### config.mk
export PLATFORM = asap7
export DESIGN_NAME = alu_cmd_sequencer
export DESIGN_NICKNAME = d
export VERILOG_FILES = /design/src/rtl/alu_cmd_sequencer.sv
export SDC_FILE = /design/constraint.sdc
export NUM_CORES = 1
export LEC_CHECK = 0
export BUFFER_PORTS_ARGS = -buffer_cell BUFx2_ASAP7_75t_R
export CORE_ASPECT_RATIO = 0.9
export CORE_MARGIN = 1.5
export CORE_UTILIZATION = 52
export CORNER = TC
export CTS_BUF_LIST = BUFx2_ASAP7_75t_R BUFx4_ASAP7_75t_R BUFx8_ASAP7_75t_R
export DETAILED_ROUTE_END_ITERATION = 16
export GPL_TIMING_DRIVEN = 0
export PLACE_DENSITY_LB_ADDON = 0.08
export SLEW_MARGIN = 15
export SYNTH_ARGS = -nofsm -noshare
export SYNTH_HDL_FRONTEND = slang
export SYNTH_SLANG_ARGS = --single-unit
### constraint.sdc
# times in ps, capacitances in fF
create_clock -name clk -period 270 [get_ports clk]
set_clock_uncertainty 5 [all_clocks]
set_input_delay 27 -clock clk [delete_from_list [all_inputs] [get_ports clk]]
set_output_delay 27 -clock clk [all_outputs]
set_load 2 [all_outputs]
### src/rtl/alu_cmd_sequencer.sv
// Issue stage for the 4-bit ALU: registers command operands onto the ALU inputs,
// captures the combinational result one cycle later and returns it with carry/zero flags.
module alu_cmd_sequencer #(
   parameter int WIDTH    = 4,
   parameter bit CHAIN_EN = 1'b1
) (
   input  logic             clk,
   input  logic             rst,
   input  logic             cmd_valid,
   output logic             cmd_ready,
   input  logic [1:0]       cmd_op,
   input  logic [WIDTH-1:0] cmd_a,
   input  logic [WIDTH-1:0] cmd_b,
   input  logic             cmd_chain,
   output logic [WIDTH-1:0] alu_a,
   output logic [WIDTH-1:0] alu_b,
   output logic [1:0]       alu_status,
   input  logic [WIDTH-1:0] alu_result,
   output logic             rsp_valid,
   input  logic             rsp_ready,
   output logic [WIDTH-1:0] rsp_result,
   output logic [1:0]       rsp_op,
   output logic             rsp_carry,
   output logic             rsp_zero,
   output logic [WIDTH-1:0] acc,
   output logic             busy
);

   localparam logic [1:0] IDLE = 2'd0;
   localparam logic [1:0] EXEC = 2'd1;
   localparam logic [1:0] RESP = 2'd2;

   localparam logic [1:0] OP_ADD = 2'b00;
   localparam logic [1:0] OP_SUB = 2'b01;
   localparam logic [1:0] OP_SHA = 2'b10;

   logic [1:0]       state_q, state_d;
   logic [WIDTH-1:0] alu_a_q, alu_a_d;
   logic [WIDTH-1:0] alu_b_q, alu_b_d;
   logic [1:0]       alu_status_q, alu_status_d;
   logic [WIDTH-1:0] rsp_result_q, rsp_result_d;
   logic [1:0]       rsp_op_q, rsp_op_d;
   logic             rsp_carry_q, rsp_carry_d;
   logic             rsp_zero_q, rsp_zero_d;
   logic [WIDTH-1:0] acc_q, acc_d;

   logic             accept;
   logic             use_acc;
   logic [WIDTH:0]   sum_ext;
   logic             carry_calc;

   assign cmd_ready = (state_q == IDLE) | ((state_q == RESP) & rsp_ready);
   assign accept    = cmd_valid & cmd_ready;
   assign use_acc   = cmd_chain & CHAIN_EN;

   // Flag is derived from the registered ALU operands, never from alu_result.
   always_comb begin
      sum_ext    = {1'b0, alu_a_q} + {1'b0, alu_b_q};
      carry_calc = 1'b0;
      case (alu_status_q)
         OP_ADD:  carry_calc = sum_ext[WIDTH];
         OP_SUB:  carry_calc = (alu_a_q < alu_b_q);
         OP_SHA:  carry_calc = alu_a_q[WIDTH-1];
         default: carry_calc = alu_b_q[WIDTH-1];
      endcase
   end

   // In RESP, acc_q already holds the result being returned, so a chained
   // back-to-back command picks it up directly.
   always_comb begin
      state_d      = state_q;
      alu_a_d      = alu_a_q;
      alu_b_d      = alu_b_q;
      alu_status_d = alu_status_q;
      rsp_result_d = rsp_result_q;
      rsp_op_d     = rsp_op_q;
      rsp_carry_d  = rsp_carry_q;
      rsp_zero_d   = rsp_zero_q;
      acc_d        = acc_q;

      if (accept) begin
         alu_a_d      = use_acc ? acc_q : cmd_a;
         alu_b_d      = cmd_b;
         alu_status_d = cmd_op;
      end

      case (state_q)
         IDLE: begin
            if (accept) state_d = EXEC;
         end
         EXEC: begin
            rsp_result_d = alu_result;
            acc_d        = alu_result;
            rsp_op_d     = alu_status_q;
            rsp_carry_d  = carry_calc;
            rsp_zero_d   = (alu_result == '0);
            state_d      = RESP;
         end
         RESP: begin
            if (rsp_ready) state_d = accept ? EXEC : IDLE;
         end
         default: state_d = IDLE;
      endcase
   end

   always_ff @(posedge clk or negedge rst) begin
      if (!rst) begin
         state_q      <= IDLE;
         alu_a_q      <= '0;
         alu_b_q      <= '0;
         alu_status_q <= '0;
         rsp_result_q <= '0;
         rsp_op_q     <= '0;
         rsp_carry_q  <= 1'b0;
         rsp_zero_q   <= 1'b0;
         acc_q        <= '0;
      end else begin
         state_q      <= state_d;
         alu_a_q      <= alu_a_d;
         alu_b_q      <= alu_b_d;
         alu_status_q <= alu_status_d;
         rsp_result_q <= rsp_result_d;
         rsp_op_q     <= rsp_op_d;
         rsp_carry_q  <= rsp_carry_d;
         rsp_zero_q   <= rsp_zero_d;
         acc_q        <= acc_d;
      end
   end

   assign alu_a      = alu_a_q;
   assign alu_b      = alu_b_q;
   assign alu_status = alu_status_q;
   assign rsp_valid  = (state_q == RESP);
   assign rsp_result = rsp_result_q;
   assign rsp_op     = rsp_op_q;
   assign rsp_carry  = rsp_carry_q;
   assign rsp_zero   = rsp_zero_q;
   assign acc        = acc_q;
   assign busy       = (state_q != IDLE);

endmodule
### asap7_excerpts/config.mk
# From asap7/config.mk (excerpt)
# The design's config.mk overrides what is set with ?=.
export DONT_USE_CELLS          = *x1p*_ASAP7* *xp*_ASAP7*
export DONT_USE_CELLS          += SDF* ICG*
export MIN_ROUTING_LAYER       ?= M2
export MIN_CLK_ROUTING_LAYER   ?= M4
export MAX_ROUTING_LAYER       ?= M7
### asap7_excerpts/tech.lef
# From asap7/lef/asap7_tech_1x_201209.lef (excerpt)
LAYER M2
  TYPE ROUTING ;
  DIRECTION HORIZONTAL ;
  WIDTH 0.018 ;
  PITCH 0.045 0.036 ;
END M2
LAYER M3
  TYPE ROUTING ;
  DIRECTION VERTICAL ;
  PITCH 0.036 ;
  WIDTH 0.018 ;
END M3
LAYER M4
  TYPE ROUTING ;
  DIRECTION HORIZONTAL ;
  PITCH 0.048 ;
  WIDTH 0.024 ;
END M4
LAYER M5
  TYPE ROUTING ;
  DIRECTION VERTICAL ;
  PITCH 0.048 ;
  WIDTH 0.024 ;
END M5
LAYER M6
  TYPE ROUTING ;
  DIRECTION HORIZONTAL ;
  PITCH 0.064 ;
  WIDTH 0.032 ;
END M6
LAYER M7
  TYPE ROUTING ;
  DIRECTION VERTICAL ;
  PITCH 0.064 ;
  WIDTH 0.032 ;
  TYPE ROUTING ;
  DIRECTION VERTICAL ;
END M7
# From asap7/lef/asap7sc7p5t_28_R_1x_220121a.lef (excerpt)
SITE asap7sc7p5t
  CLASS CORE ;
  SIZE 0.054 BY 0.270 ;
END asap7sc7p5t
### asap7_excerpts/setRC.tcl
# From asap7/setRC.tcl (excerpt)
# Resistance in kohm and capacitance in fF, per um of wire. Final timing uses extracted values instead.
set_layer_rc -layer M2 -resistance 4.62311E-02 -capacitance 1.84542E-01
set_layer_rc -layer M3 -resistance 3.63251E-02 -capacitance 1.53955E-01
set_layer_rc -layer M4 -resistance 2.03083E-02 -capacitance 1.89434E-01
set_layer_rc -layer M5 -resistance 1.93005E-02 -capacitance 1.71593E-01
set_layer_rc -layer M6 -resistance 1.18619E-02 -capacitance 1.76146E-01
set_layer_rc -layer M7 -resistance 1.25311E-02 -capacitance 1.47030E-01
set_wire_rc -signal -resistance 3.23151E-02 -capacitance 1.73323E-01
set_wire_rc -clock -resistance 5.13971E-02 -capacitance 1.44549E-01
### asap7_excerpts/cells.lib
/* An excerpt, not the whole library; the values are those that the flow read. Cells: for some kinds
   of gate, the type with the most total area after synthesis. It also covers part of the worst
   setup path after layout. Delay tables are given for some arcs of that path, cut to the rows and
   columns near its slews and loads. Where several tables fit an arc's edges, the slowest sets its
   delay; tables that set no delay on this path are left out. The other tables are samples, cut to
   their first index points. All files have the units and conditions of the first. Everything else
   is left out. */
/* asap7/lib/NLDM/asap7sc7p5t_AO_RVT_TT_nldm_211120.lib.gz */
library (asap7sc7p5t_AO_RVT_TT_nldm_211120) {
  delay_model : table_lookup;
  capacitive_load_unit (1,ff);
  leakage_power_unit : "1pW";
  time_unit : "1ps";
  voltage_unit : "1V";
  nom_temperature : 25;
  nom_voltage : 0.7;
  operating_conditions (PVT_0P7V_25C) {
    process : 1;
    temperature : 25;
    voltage : 0.7;
  }
  power_lut_template (power_template_7x7_x1) {
    variable_1 : input_transition_time;
    variable_2 : total_output_net_capacitance;
  }
  cell (AO21x1_ASAP7_75t_R) {
    area : 0.08748;
    leakage_power () {
      value : 121.333;
    }
    pin (Y) {
      direction : output;
      function : "(A1 * A2) + (B)";
      max_capacitance : 46.08;
      internal_power () {
        related_pin : "B";
        when : "(!A1 * !A2)";
        rise_power (power_template_7x7_x1) {
          index_1 ("5, 10, 20");
          index_2 ("0.72, 1.44");
          values ( \
            "0.101072, 0.105126", \
            "0.096912, 0.100737", \
            "0.092836, 0.0960597" \
          );
        }
      }
    }
    pin (A1) {
      direction : input;
      capacitance : 0.556025;
    }
    pin (A2) {
      direction : input;
      capacitance : 0.57002;
    }
    pin (B) {
      direction : input;
      capacitance : 0.570737;
    }
  }
}
/* asap7/lib/NLDM/asap7sc7p5t_INVBUF_RVT_TT_nldm_220122.lib.gz */
library (asap7sc7p5t_INVBUF_RVT_TT_nldm_211120) {
  lu_table_template (delay_template_7x7_x1) {
    variable_1 : input_net_transition;
    variable_2 : total_output_net_capacitance;
  }
  cell (INVx1_ASAP7_75t_R) {
    area : 0.04374;
    leakage_power () {
      value : 51.1588;
    }
    pin (Y) {
      direction : output;
      function : "!A";
      max_capacitance : 46.08;
      timing () {
        related_pin : "A";
        timing_sense : negative_unate;
        timing_type : combinational;
        cell_rise (delay_template_7x7_x1) {
          index_1 ("40, 80, 160");
          index_2 ("2.88, 5.76");
          values ( \
            "28.2361, 39.9619", \
            "38.7407, 54.3196", \
            "53.061, 74.7708" \
          );
        }
      }
    }
    pin (A) {
      direction : input;
      capacitance : 0.619928;
    }
  }
}
/* asap7/lib/NLDM/asap7sc7p5t_OA_RVT_TT_nldm_211120.lib.gz */
library (asap7sc7p5t_OA_RVT_TT_nldm_211120) {
  lu_table_template (delay_template_7x7_x1) {
    variable_1 : input_net_transition;
    variable_2 : total_output_net_capacitance;
  }
  cell (OAI22x1_ASAP7_75t_R) {
    area : 0.1458;
    pin (Y) {
      direction : output;
      function : "(!A1 * !A2) + (!B1 * !B2)";
      max_capacitance : 46.08;
      timing () {
        related_pin : "B2";
        timing_sense : negative_unate;
        timing_type : combinational;
        when : "(A1 * A2 * !B1)";
        cell_rise (delay_template_7x7_x1) {
          index_1 ("10, 20, 40");
          index_2 ("0.72, 1.44");
          values ( \
            "13.6319, 16.5151", \
            "16.9102, 19.8147", \
            "22.0089, 25.7344" \
          );
        }
      }
    }
    pin (A1) {
      direction : input;
      capacitance : 1.07027;
    }
    pin (A2) {
      direction : input;
      capacitance : 1.2082;
    }
    pin (B1) {
      direction : input;
      capacitance : 0.978748;
    }
    pin (B2) {
      direction : input;
      capacitance : 1.12179;
    }
  }
}
/* asap7/lib/NLDM/asap7sc7p5t_SEQ_RVT_TT_nldm_220123.lib */
library (asap7sc7p5t_SEQ_RVT_TT_nldm_220123) {
  lu_table_template (delay_template_7x7) {
    variable_1 : input_net_transition;
    variable_2 : total_output_net_capacitance;
  }
  power_lut_template (passive_power_template_7x1) {
    variable_1 : input_transition_time;
  }
  cell (DFFASRHQNx1_ASAP7_75t_R) {
    area : 0.37908;
    leakage_power () {
      value : 288.555;
    }
    pin (QN) {
      direction : output;
      function : "IQN";
      max_capacitance : 46.08;
      timing () {
        related_pin : "CLK";
        timing_sense : non_unate;
        timing_type : rising_edge;
        cell_fall (delay_template_7x7) {
          index_1 ("20, 40");
          index_2 ("1.44, 2.88, 5.76, 11.52");
          values ( \
            "63.2169, 72.3062, 85.7377, 107.359", \
            "68.8819, 77.9739, 91.4094, 113.046" \
          );
        }
      }
    }
    pin (CLK) {
      direction : input;
      capacitance : 0.462899;
      internal_power () {
        when : "(!D * !RESETN * !SETN * !QN)";
        rise_power (passive_power_template_7x1) {
          index_1 ("5, 10");
          values ( \
            "0.267014, 0.264108" \
          );
        }
      }
    }
    pin (D) {
      direction : input;
      capacitance : 0.561679;
    }
    pin (RESETN) {
      direction : input;
      capacitance : 0.73979;
    }
    pin (SETN) {
      direction : input;
      capacitance : 1.07945;
    }
    ff (IQN,IQNN) {
      clear : "!SETN";
      clocked_on : "CLK";
      next_state : "!D";
      preset : "!RESETN";
    }
  }
}
/* asap7/lib/NLDM/asap7sc7p5t_SIMPLE_RVT_TT_nldm_211120.lib.gz */
library (asap7sc7p5t_SIMPLE_RVT_TT_nldm_211120) {
  lu_table_template (delay_template_7x7_x1) {
    variable_1 : input_net_transition;
    variable_2 : total_output_net_capacitance;
  }
  cell (AND2x2_ASAP7_75t_R) {
    area : 0.08748;
    pin (Y) {
      direction : output;
      function : "(A * B)";
      max_capacitance : 92.16;
      timing () {
        related_pin : "B";
        timing_sense : positive_unate;
        timing_type : combinational;
        cell_fall (delay_template_7x7_x1) {
          index_1 ("40, 80");
          index_2 ("1.44, 2.88, 5.76");
          values ( \
            "30.8326, 34.0313, 39.3245", \
            "39.9316, 43.3393, 48.9381" \
          );
        }
      }
    }
    pin (A) {
      direction : input;
      capacitance : 0.483326;
    }
    pin (B) {
      direction : input;
      capacitance : 0.526322;
    }
  }
  cell (NAND2x1_ASAP7_75t_R) {
    area : 0.08748;
    pin (Y) {
      direction : output;
      function : "(!A) + (!B)";
      max_capacitance : 46.08;
      timing () {
        related_pin : "B";
        timing_sense : negative_unate;
        timing_type : combinational;
        cell_fall (delay_template_7x7_x1) {
          index_1 ("40, 80");
          index_2 ("2.88, 5.76");
          values ( \
            "23.1671, 32.7547", \
            "30.0204, 43.0511" \
          );
        }
      }
    }
    pin (A) {
      direction : input;
      capacitance : 0.990183;
    }
    pin (B) {
      direction : input;
      capacitance : 0.990331;
    }
  }
  cell (OR3x1_ASAP7_75t_R) {
    area : 0.08748;
    pin (Y) {
      direction : output;
      function : "(A) + (B) + (C)";
      max_capacitance : 46.08;
      timing () {
        related_pin : "C";
        timing_sense : positive_unate;
        timing_type : combinational;
        cell_fall (delay_template_7x7_x1) {
          index_1 ("5, 10, 20");
          index_2 ("0.72, 1.44");
          values ( \
            "27.9606, 31.5357", \
            "29.074, 32.6708", \
            "31.1625, 34.7543" \
          );
        }
      }
    }
    pin (A) {
      direction : input;
      capacitance : 0.591509;
    }
    pin (B) {
      direction : input;
      capacitance : 0.553062;
    }
    pin (C) {
      direction : input;
      capacitance : 0.553348;
    }
  }
}
Yosys cells after proc, flatten, opt, wreduce, memory -nomap -nowiden
Index checks and enable logic that the tools add are counted.
{ "totals": {"input_bits": 19, "register_bits": 20, "word_cells": 30} }
{ "classes": {"addsub": 1, "muxes": 6, "eq_ne": 6, "magnitude_cmp": 1, "bitwise": 3, "n_reduce_logical": 5} }
{ "ops": {"columns": ["cell", "count"], "rows": [
  ["one-hot mux 2 bit (3 select lines)", 1],
  ["adder 4 x 4 -> 5 bit", 1],
  ["equality test 2 x 1 -> 1 bit, second input constant", 2],
  ["equality test 2 bit, second input constant", 2],
  ["zero test 2 bit", 2],
  ["zero test 4 bit", 1],
  ["< comparator 4 bit", 1],
  ["two-way mux 2 bit", 2],
  ["two-way mux 4 bit", 1],
  ["one-hot mux 1 bit (3 select lines)", 1],
  ["bitwise AND 1 bit", 2],
  ["inequality test 2 x 1 -> 1 bit, second input constant", 1],
  ["inequality test 2 bit, second input constant", 1],
  ["AND reduction 2 bit", 1],
  ["nonzero test 2 bit", 1],
  ["two-way mux 1 bit", 1],
  ["bitwise OR 1 bit", 1]
]} }

Logic depth before layout (Yosys ltp)
{ "logic_depth": {"word_depth": 7, "mapped_depth": 7} }

Worst setup path after synthesis
OpenSTA, ideal clock, no wires.
{ "synth_path": {"path_kind": "flip-flop to flip-flop", "start": "register state_q[0]", "end": "register rsp_carry_q, in the netlist rsp_carry", "setup_slack_ps": 33.0, "t_required_ps": 237.5, "path_stages_with_launch": 6, "arrival_ps": 204.6, "synth_period_minus_slack_ps": 237.0, "setup_ps": 27.5, "cell_sequence": "DFFASRHQNx1 > INVx1 > NAND2x1 > AND2x2 > OR3x1 > OAI22x1"} }
{ "synth_between": {"elab_chain_len": 1} }
{ "synth_lines": {"columns": ["item", "line_no", "source"], "rows": [
  ["start: declaration", "37", "logic [1:0] state_q, state_d;"],
  ["start signal: assignment", "118", "state_q <= state_d;"],
  ["equality test 2 x 1 -> 1 bit", "87", "case (state_q)"],
  ["end signal: assignment", "124", "rsp_carry_q <= rsp_carry_d;"],
  ["end: declaration", "43", "logic rsp_carry_q, rsp_carry_d;"]
]} }
Every way passes these cells.
A chain may end at the register's enable or synchronous reset.

Worst setup path after layout
Ends and elaborated chain as after synthesis.

Use of the excerpt's cells after synthesis
{ "synth_cells_by_type": {"columns": ["cell", "count", "total_area_um2"], "rows": [
  ["DFFASRHQNx1", 20, 7.582],
  ["AO21x1", 18, 1.575],
  ["INVx1", 21, 0.919],
  ["NAND2x1", 7, 0.612],
  ["AND2x2", 3, 0.262],
  ["OR3x1", 3, 0.262],
  ["OAI22x1", 1, 0.146],
  ["types not in the excerpt (16)", 43, 4.359],
  ["total", 116, 15.717]
]} }

Cell delays on the worst setup path of the routed design
Extracted parasitics: loads include the wires, and delays are computed at the effective capacitance, not at the whole load.
{ "layout_path_start": {"path_kind": "flip-flop to flip-flop", "launch_clock_arrival_ps": 47.1} }
{ "layout_path_arcs": {"columns": ["cell", "arc", "edge_in_out", "input_wire_delay_ps", "in_slew_ps", "fanout", "output_load_fF", "cell_delay_ps", "t_out_ps"], "rows": [
  ["DFFASRHQNx1", "CLK to QN", "rise to fall", 0.0, 35.9, 6, 4.69, 84.8, 131.9],
  ["INVx1", "A to Y", "fall to rise", 1.0, 53.2, 6, 4.23, 37.7, 170.5],
  ["NAND2x1", "B to Y", "rise to fall", 0.2, 49.2, 7, 5.10, 32.4, 203.1],
  ["AND2x2", "B to Y", "fall to fall", 0.6, 43.8, 2, 1.85, 32.6, 236.2],
  ["OR3x1", "C to Y", "fall to fall", 0.1, 12.3, 1, 1.13, 31.6, 268.0],
  ["OAI22x1", "B2 to Y", "fall to rise", 0.0, 15.2, 1, 0.86, 15.9, 283.9]
]} }
{ "layout_path_end": {"arrival_ps": 284.0, "t_required_ps": 297.1, "setup_slack_ps": 13.1} }

==> results.txt <==
----------------------------------------------------
[Power and ir drop]
  Relative contribution of combinational cells to total power ... approximately half
  Proportion of total power due to net switching ... 37.68%
  Power density relative to cell area ... 17580 nW/um^2
  Switch Pwr ... 142.8 uW
  Leakage dissipation ... roughly 0.014 uW
  Cell internal power dissipation ... 236.2 uW
  Peak supply drop ... ~0.0077 V
  Sequential cell fraction of total power ... 36.3%
  Clock power share ... between 10% and 20%

[STA]
  Fin Setup TNS ... 0 ps
  Final worst path period share ... 95.14%
  Max frequency ... 3893 MHz
  Unrepaired setup endpoints after global routing ... no
  Number of hold violations in the final report ... 0
  Final-report setup violation count ... 0
  Slew at the pin closest to its max-slew limit ... 88.37 ps
  Relative slew slack ... 72.39%
  Count of final max-slew check failures ... 0
  Hold slack final ... ~1.1 ps
  Fin crit period ... 256.9 ps

[Die]
  Die Outline Area ... 72.26 sq um
  Initial core utilization ... approximately 56%
  Core ar. ... 28.08 sq um
  Top-level port count ... 44
  Die H ... 8.216 microns
  Die X ... 8.795 microns
  Number of cell rows ... 18

[Route]
  Routed length on M2 ... 104 microns
  Remaining antenna violation count after routing ... 0
  Iteration count of the initial detailed-routing pass ... 2
  DRC errors left ... 0
  Detail Route M4 WL ... 49 microns
  Average wire per cell in the routed design ... 1.540 microns
  WL final ... ~350 microns
  M3 wire length ... 169 microns
  Detailed-route vias per instance ... 5.772
  Detailed router's first-iteration violation count ... 6
  Via count ... 1293

[Synthesis]
  Average cell area after synthesis ... 0.1355 sq um
  Post-synth top area cell ... DFFASRHQNx1
  Largest cells by area after synthesis ... DFFASRHQNx1 48%, AO21x1 10%, INVx1 5.8%
  Number of cells produced by synthesis ... 116
  Part of the Yosys area used for sequential elements ... about half
  Flip-flop and latch count after synthesis ... 20
  Total standard cell area after synthesis ... 15.72 sq um
  Unique cell type count in the Yosys netlist ... 23
  Synth warnings ... 1
  Synth top area share ... between 40 and 50%

[Global route]
  Pin count of the biggest net entering global routing ... 21
  Vias in the first global route ... about 1300
  All-layer global routing usage ... 6.109%
  First-pass GRT wire length ... 571 microns
  GR Overflow Total ... 0

[Worst setup path]
  Endpoint arrival time on the critical path ... 284 ps
  Endpoint of the lowest-slack register-to-register path ... rsp_carry$_DFFE_PN0P_
  Worst reg2reg startpoint ... state_q[0]$_DFFE_PN0P_
  CP endpoint kind ... flip-flop
  Type of the worst setup path ... reg2reg
  Startpoint types ... flip-flop
  Highest net fanout along the worst path ... 7
  R2R cell count ... 5
  R2R setup slack ... around 13 ps
  Required time at the endpoint of the critical path ... 297 ps

[Layout]
  Final instance area ... 21.56 sq um
  Leading cell type in the layout, fill and taps excluded ... BUFx2
  Most used cells in the layout excluding fill and tap cells ... 57 x BUFx2, 21 x INVx1, 20 x DFFASRHQNx1, 20 x TIEHIx1, 18 x AO21x1
  Post-layout net count ... approximately 210
  Synthesis-to-layout area growth ... 37.20%
  Number of diodes ... 0
  Fin util ... 76.79%
  Fraction of layout cells with a size suffix above 1 ... 42.55%
  Filler cell count in the final layout ... 146
  Count of non-filler cells in the finished layout ... 224

[Clocking]
  Post-CTS setup buffers ... 0
  Count of clock tree sinks ... 20
  Clock latency on the worst-skew pair ... 47 ps
  TritonCTS clock tree ... done
  Number of levels the H-tree was split into ... 1
  CTS root buffer ... BUFx2
  Buffer levels on the longest clock path ... 2
  TritonCTS Buffers ... 3
  Reg clk slew, reported paths ... 36 ps

[Place]
  Estimated wirelength of the detail-placed design ... 287.6 microns
  Placed cell count ... 213
  Cell area reported after detailed placement ... 20.66 sq um
  RePlAce Congestion ... 0.4954
  Number of buffers added on ports ... 42

[Job]
  Number of maximum-capacitance violations ... 0

[Min path]
  Startpoint of the lowest-slack hold path ... cmd_op[1]
  WHS Path Cells ... 3
  Endpoint of the worst hold-timing path ... alu_status[1]$_DFFE_PN0P_
  Worst Hold Class ... in2reg

[Status]
  Outcome ... complete, no violations

----------------------------------------------------
## layer usage
layer	global-route usage, %	vias to the layer above	share of wire, %
M1	-	498	-
M2	11.33	670	30
M3	12.62	99	49
M4	3.503	26	14
M5	2.529	0	6.1
M6	0	0	0
M7	0	-	0
## critical path: stages, from the launching register on
cell         delay, ps
DFFASRHQNx1         85
INVx1               38
NAND2x1             32
AND2x2              33
OR3x1               32
OAI22x1             16
## power by group through the flow
stage	Sequential, uW	Combinational [uW]	Clock (uW)
final	137	191	50.9
after global routing	139	201	53.4
after global placement	139	188	0
after floorplan	137	134	0
after detailed placement	140	191	0
after CTS	138	192	51.0
## timing repair
action,4_1_cts,5_1_grt
hold buffers,5,2
resized for setup,0,0
endpoints found under the hold margin,22,2
## logic make-up after synthesis
kind of cell | count (synthesis) | share of synthesized area, %
buffers and inverters | 29 | 10.76
other | 1 | 0.2783
DFF | 20 | 48.24
AOI/OAI and AO/OA | 33 | 20.96
adders and majority gates | 3 | 2.505
and+or+nand+nor | 30 | 17.25
## synth_stat cells (all sizes together)
cell type / count
AND3: 10
AOI22: 1
OR3: 3
OA211: 2
OA21: 8
NAND2: 8
OAI21: 1
DFFASRHQN: 20
MAJ: 3
OA22: 1
INV: 22
TIEHI: 1
AOI21: 1
NOR2: 4
OAI22: 1
BUF: 7
OR2: 1
AND2: 3
AO21: 18
OR5: 1
## per-stage QoR
stage | setup WS, ps | power [uW]
after floorplan | 32.96 | 270.7
after global placement | 14.53 | 327.3
after detailed placement | 12.93 | 330.8
after CTS | 14.43 | 381.0
after global routing | 2.518 | 394.2
final | 13.13 | 379.0
## worst max path at each step
stage	cells after the start	slack, ps	from	to
finish	5	13	state_q[0]$_DFFE_PN0P_	rsp_carry$_DFFE_PN0P_
detailed placement	5	13	state_q[0]$_DFFE_PN0P_	rsp_carry$_DFFE_PN0P_
global route	5	3	state_q[0]$_DFFE_PN0P_	rsp_carry$_DFFE_PN0P_
CTS	5	14	state_q[0]$_DFFE_PN0P_	rsp_carry$_DFFE_PN0P_
floorplan	5	33	state_q[0]$_DFFE_PN0P_	rsp_carry$_DFFE_PN0P_
global placement	5	15	state_q[0]$_DFFE_PN0P_	rsp_carry$_DFFE_PN0P_
## area by class of cell
| cell class | instances | area, sq um | area share (%) |
|---|---|---|---|
| flip-flops and latches | 20 | 7.582 | 35.16 |
| multi-input cells | 66 | 6.401 | 29.68 |
| repair buffers | 49 | 3.572 | 16.57 |
| well taps | 36 | 1.050 | 4.868 |
| inverters | 22 | 1.035 | 4.801 |
| tie cells | 20 | 0.8748 | 4.057 |
| plain buffers | 7 | 0.6561 | 3.043 |
| clock buffers | 4 | 0.3937 | 1.826 |
## sequential cells by signal, indices dropped and copies added (netlist names)
register / cells
alu_a: 4
rsp_op: 2
state_q: 2
alu_b: 4
rsp_zero: 1
acc: 4
alu_status: 2
rsp_carry: 1
No activity file was read; power rests on OpenSTA's default activity.
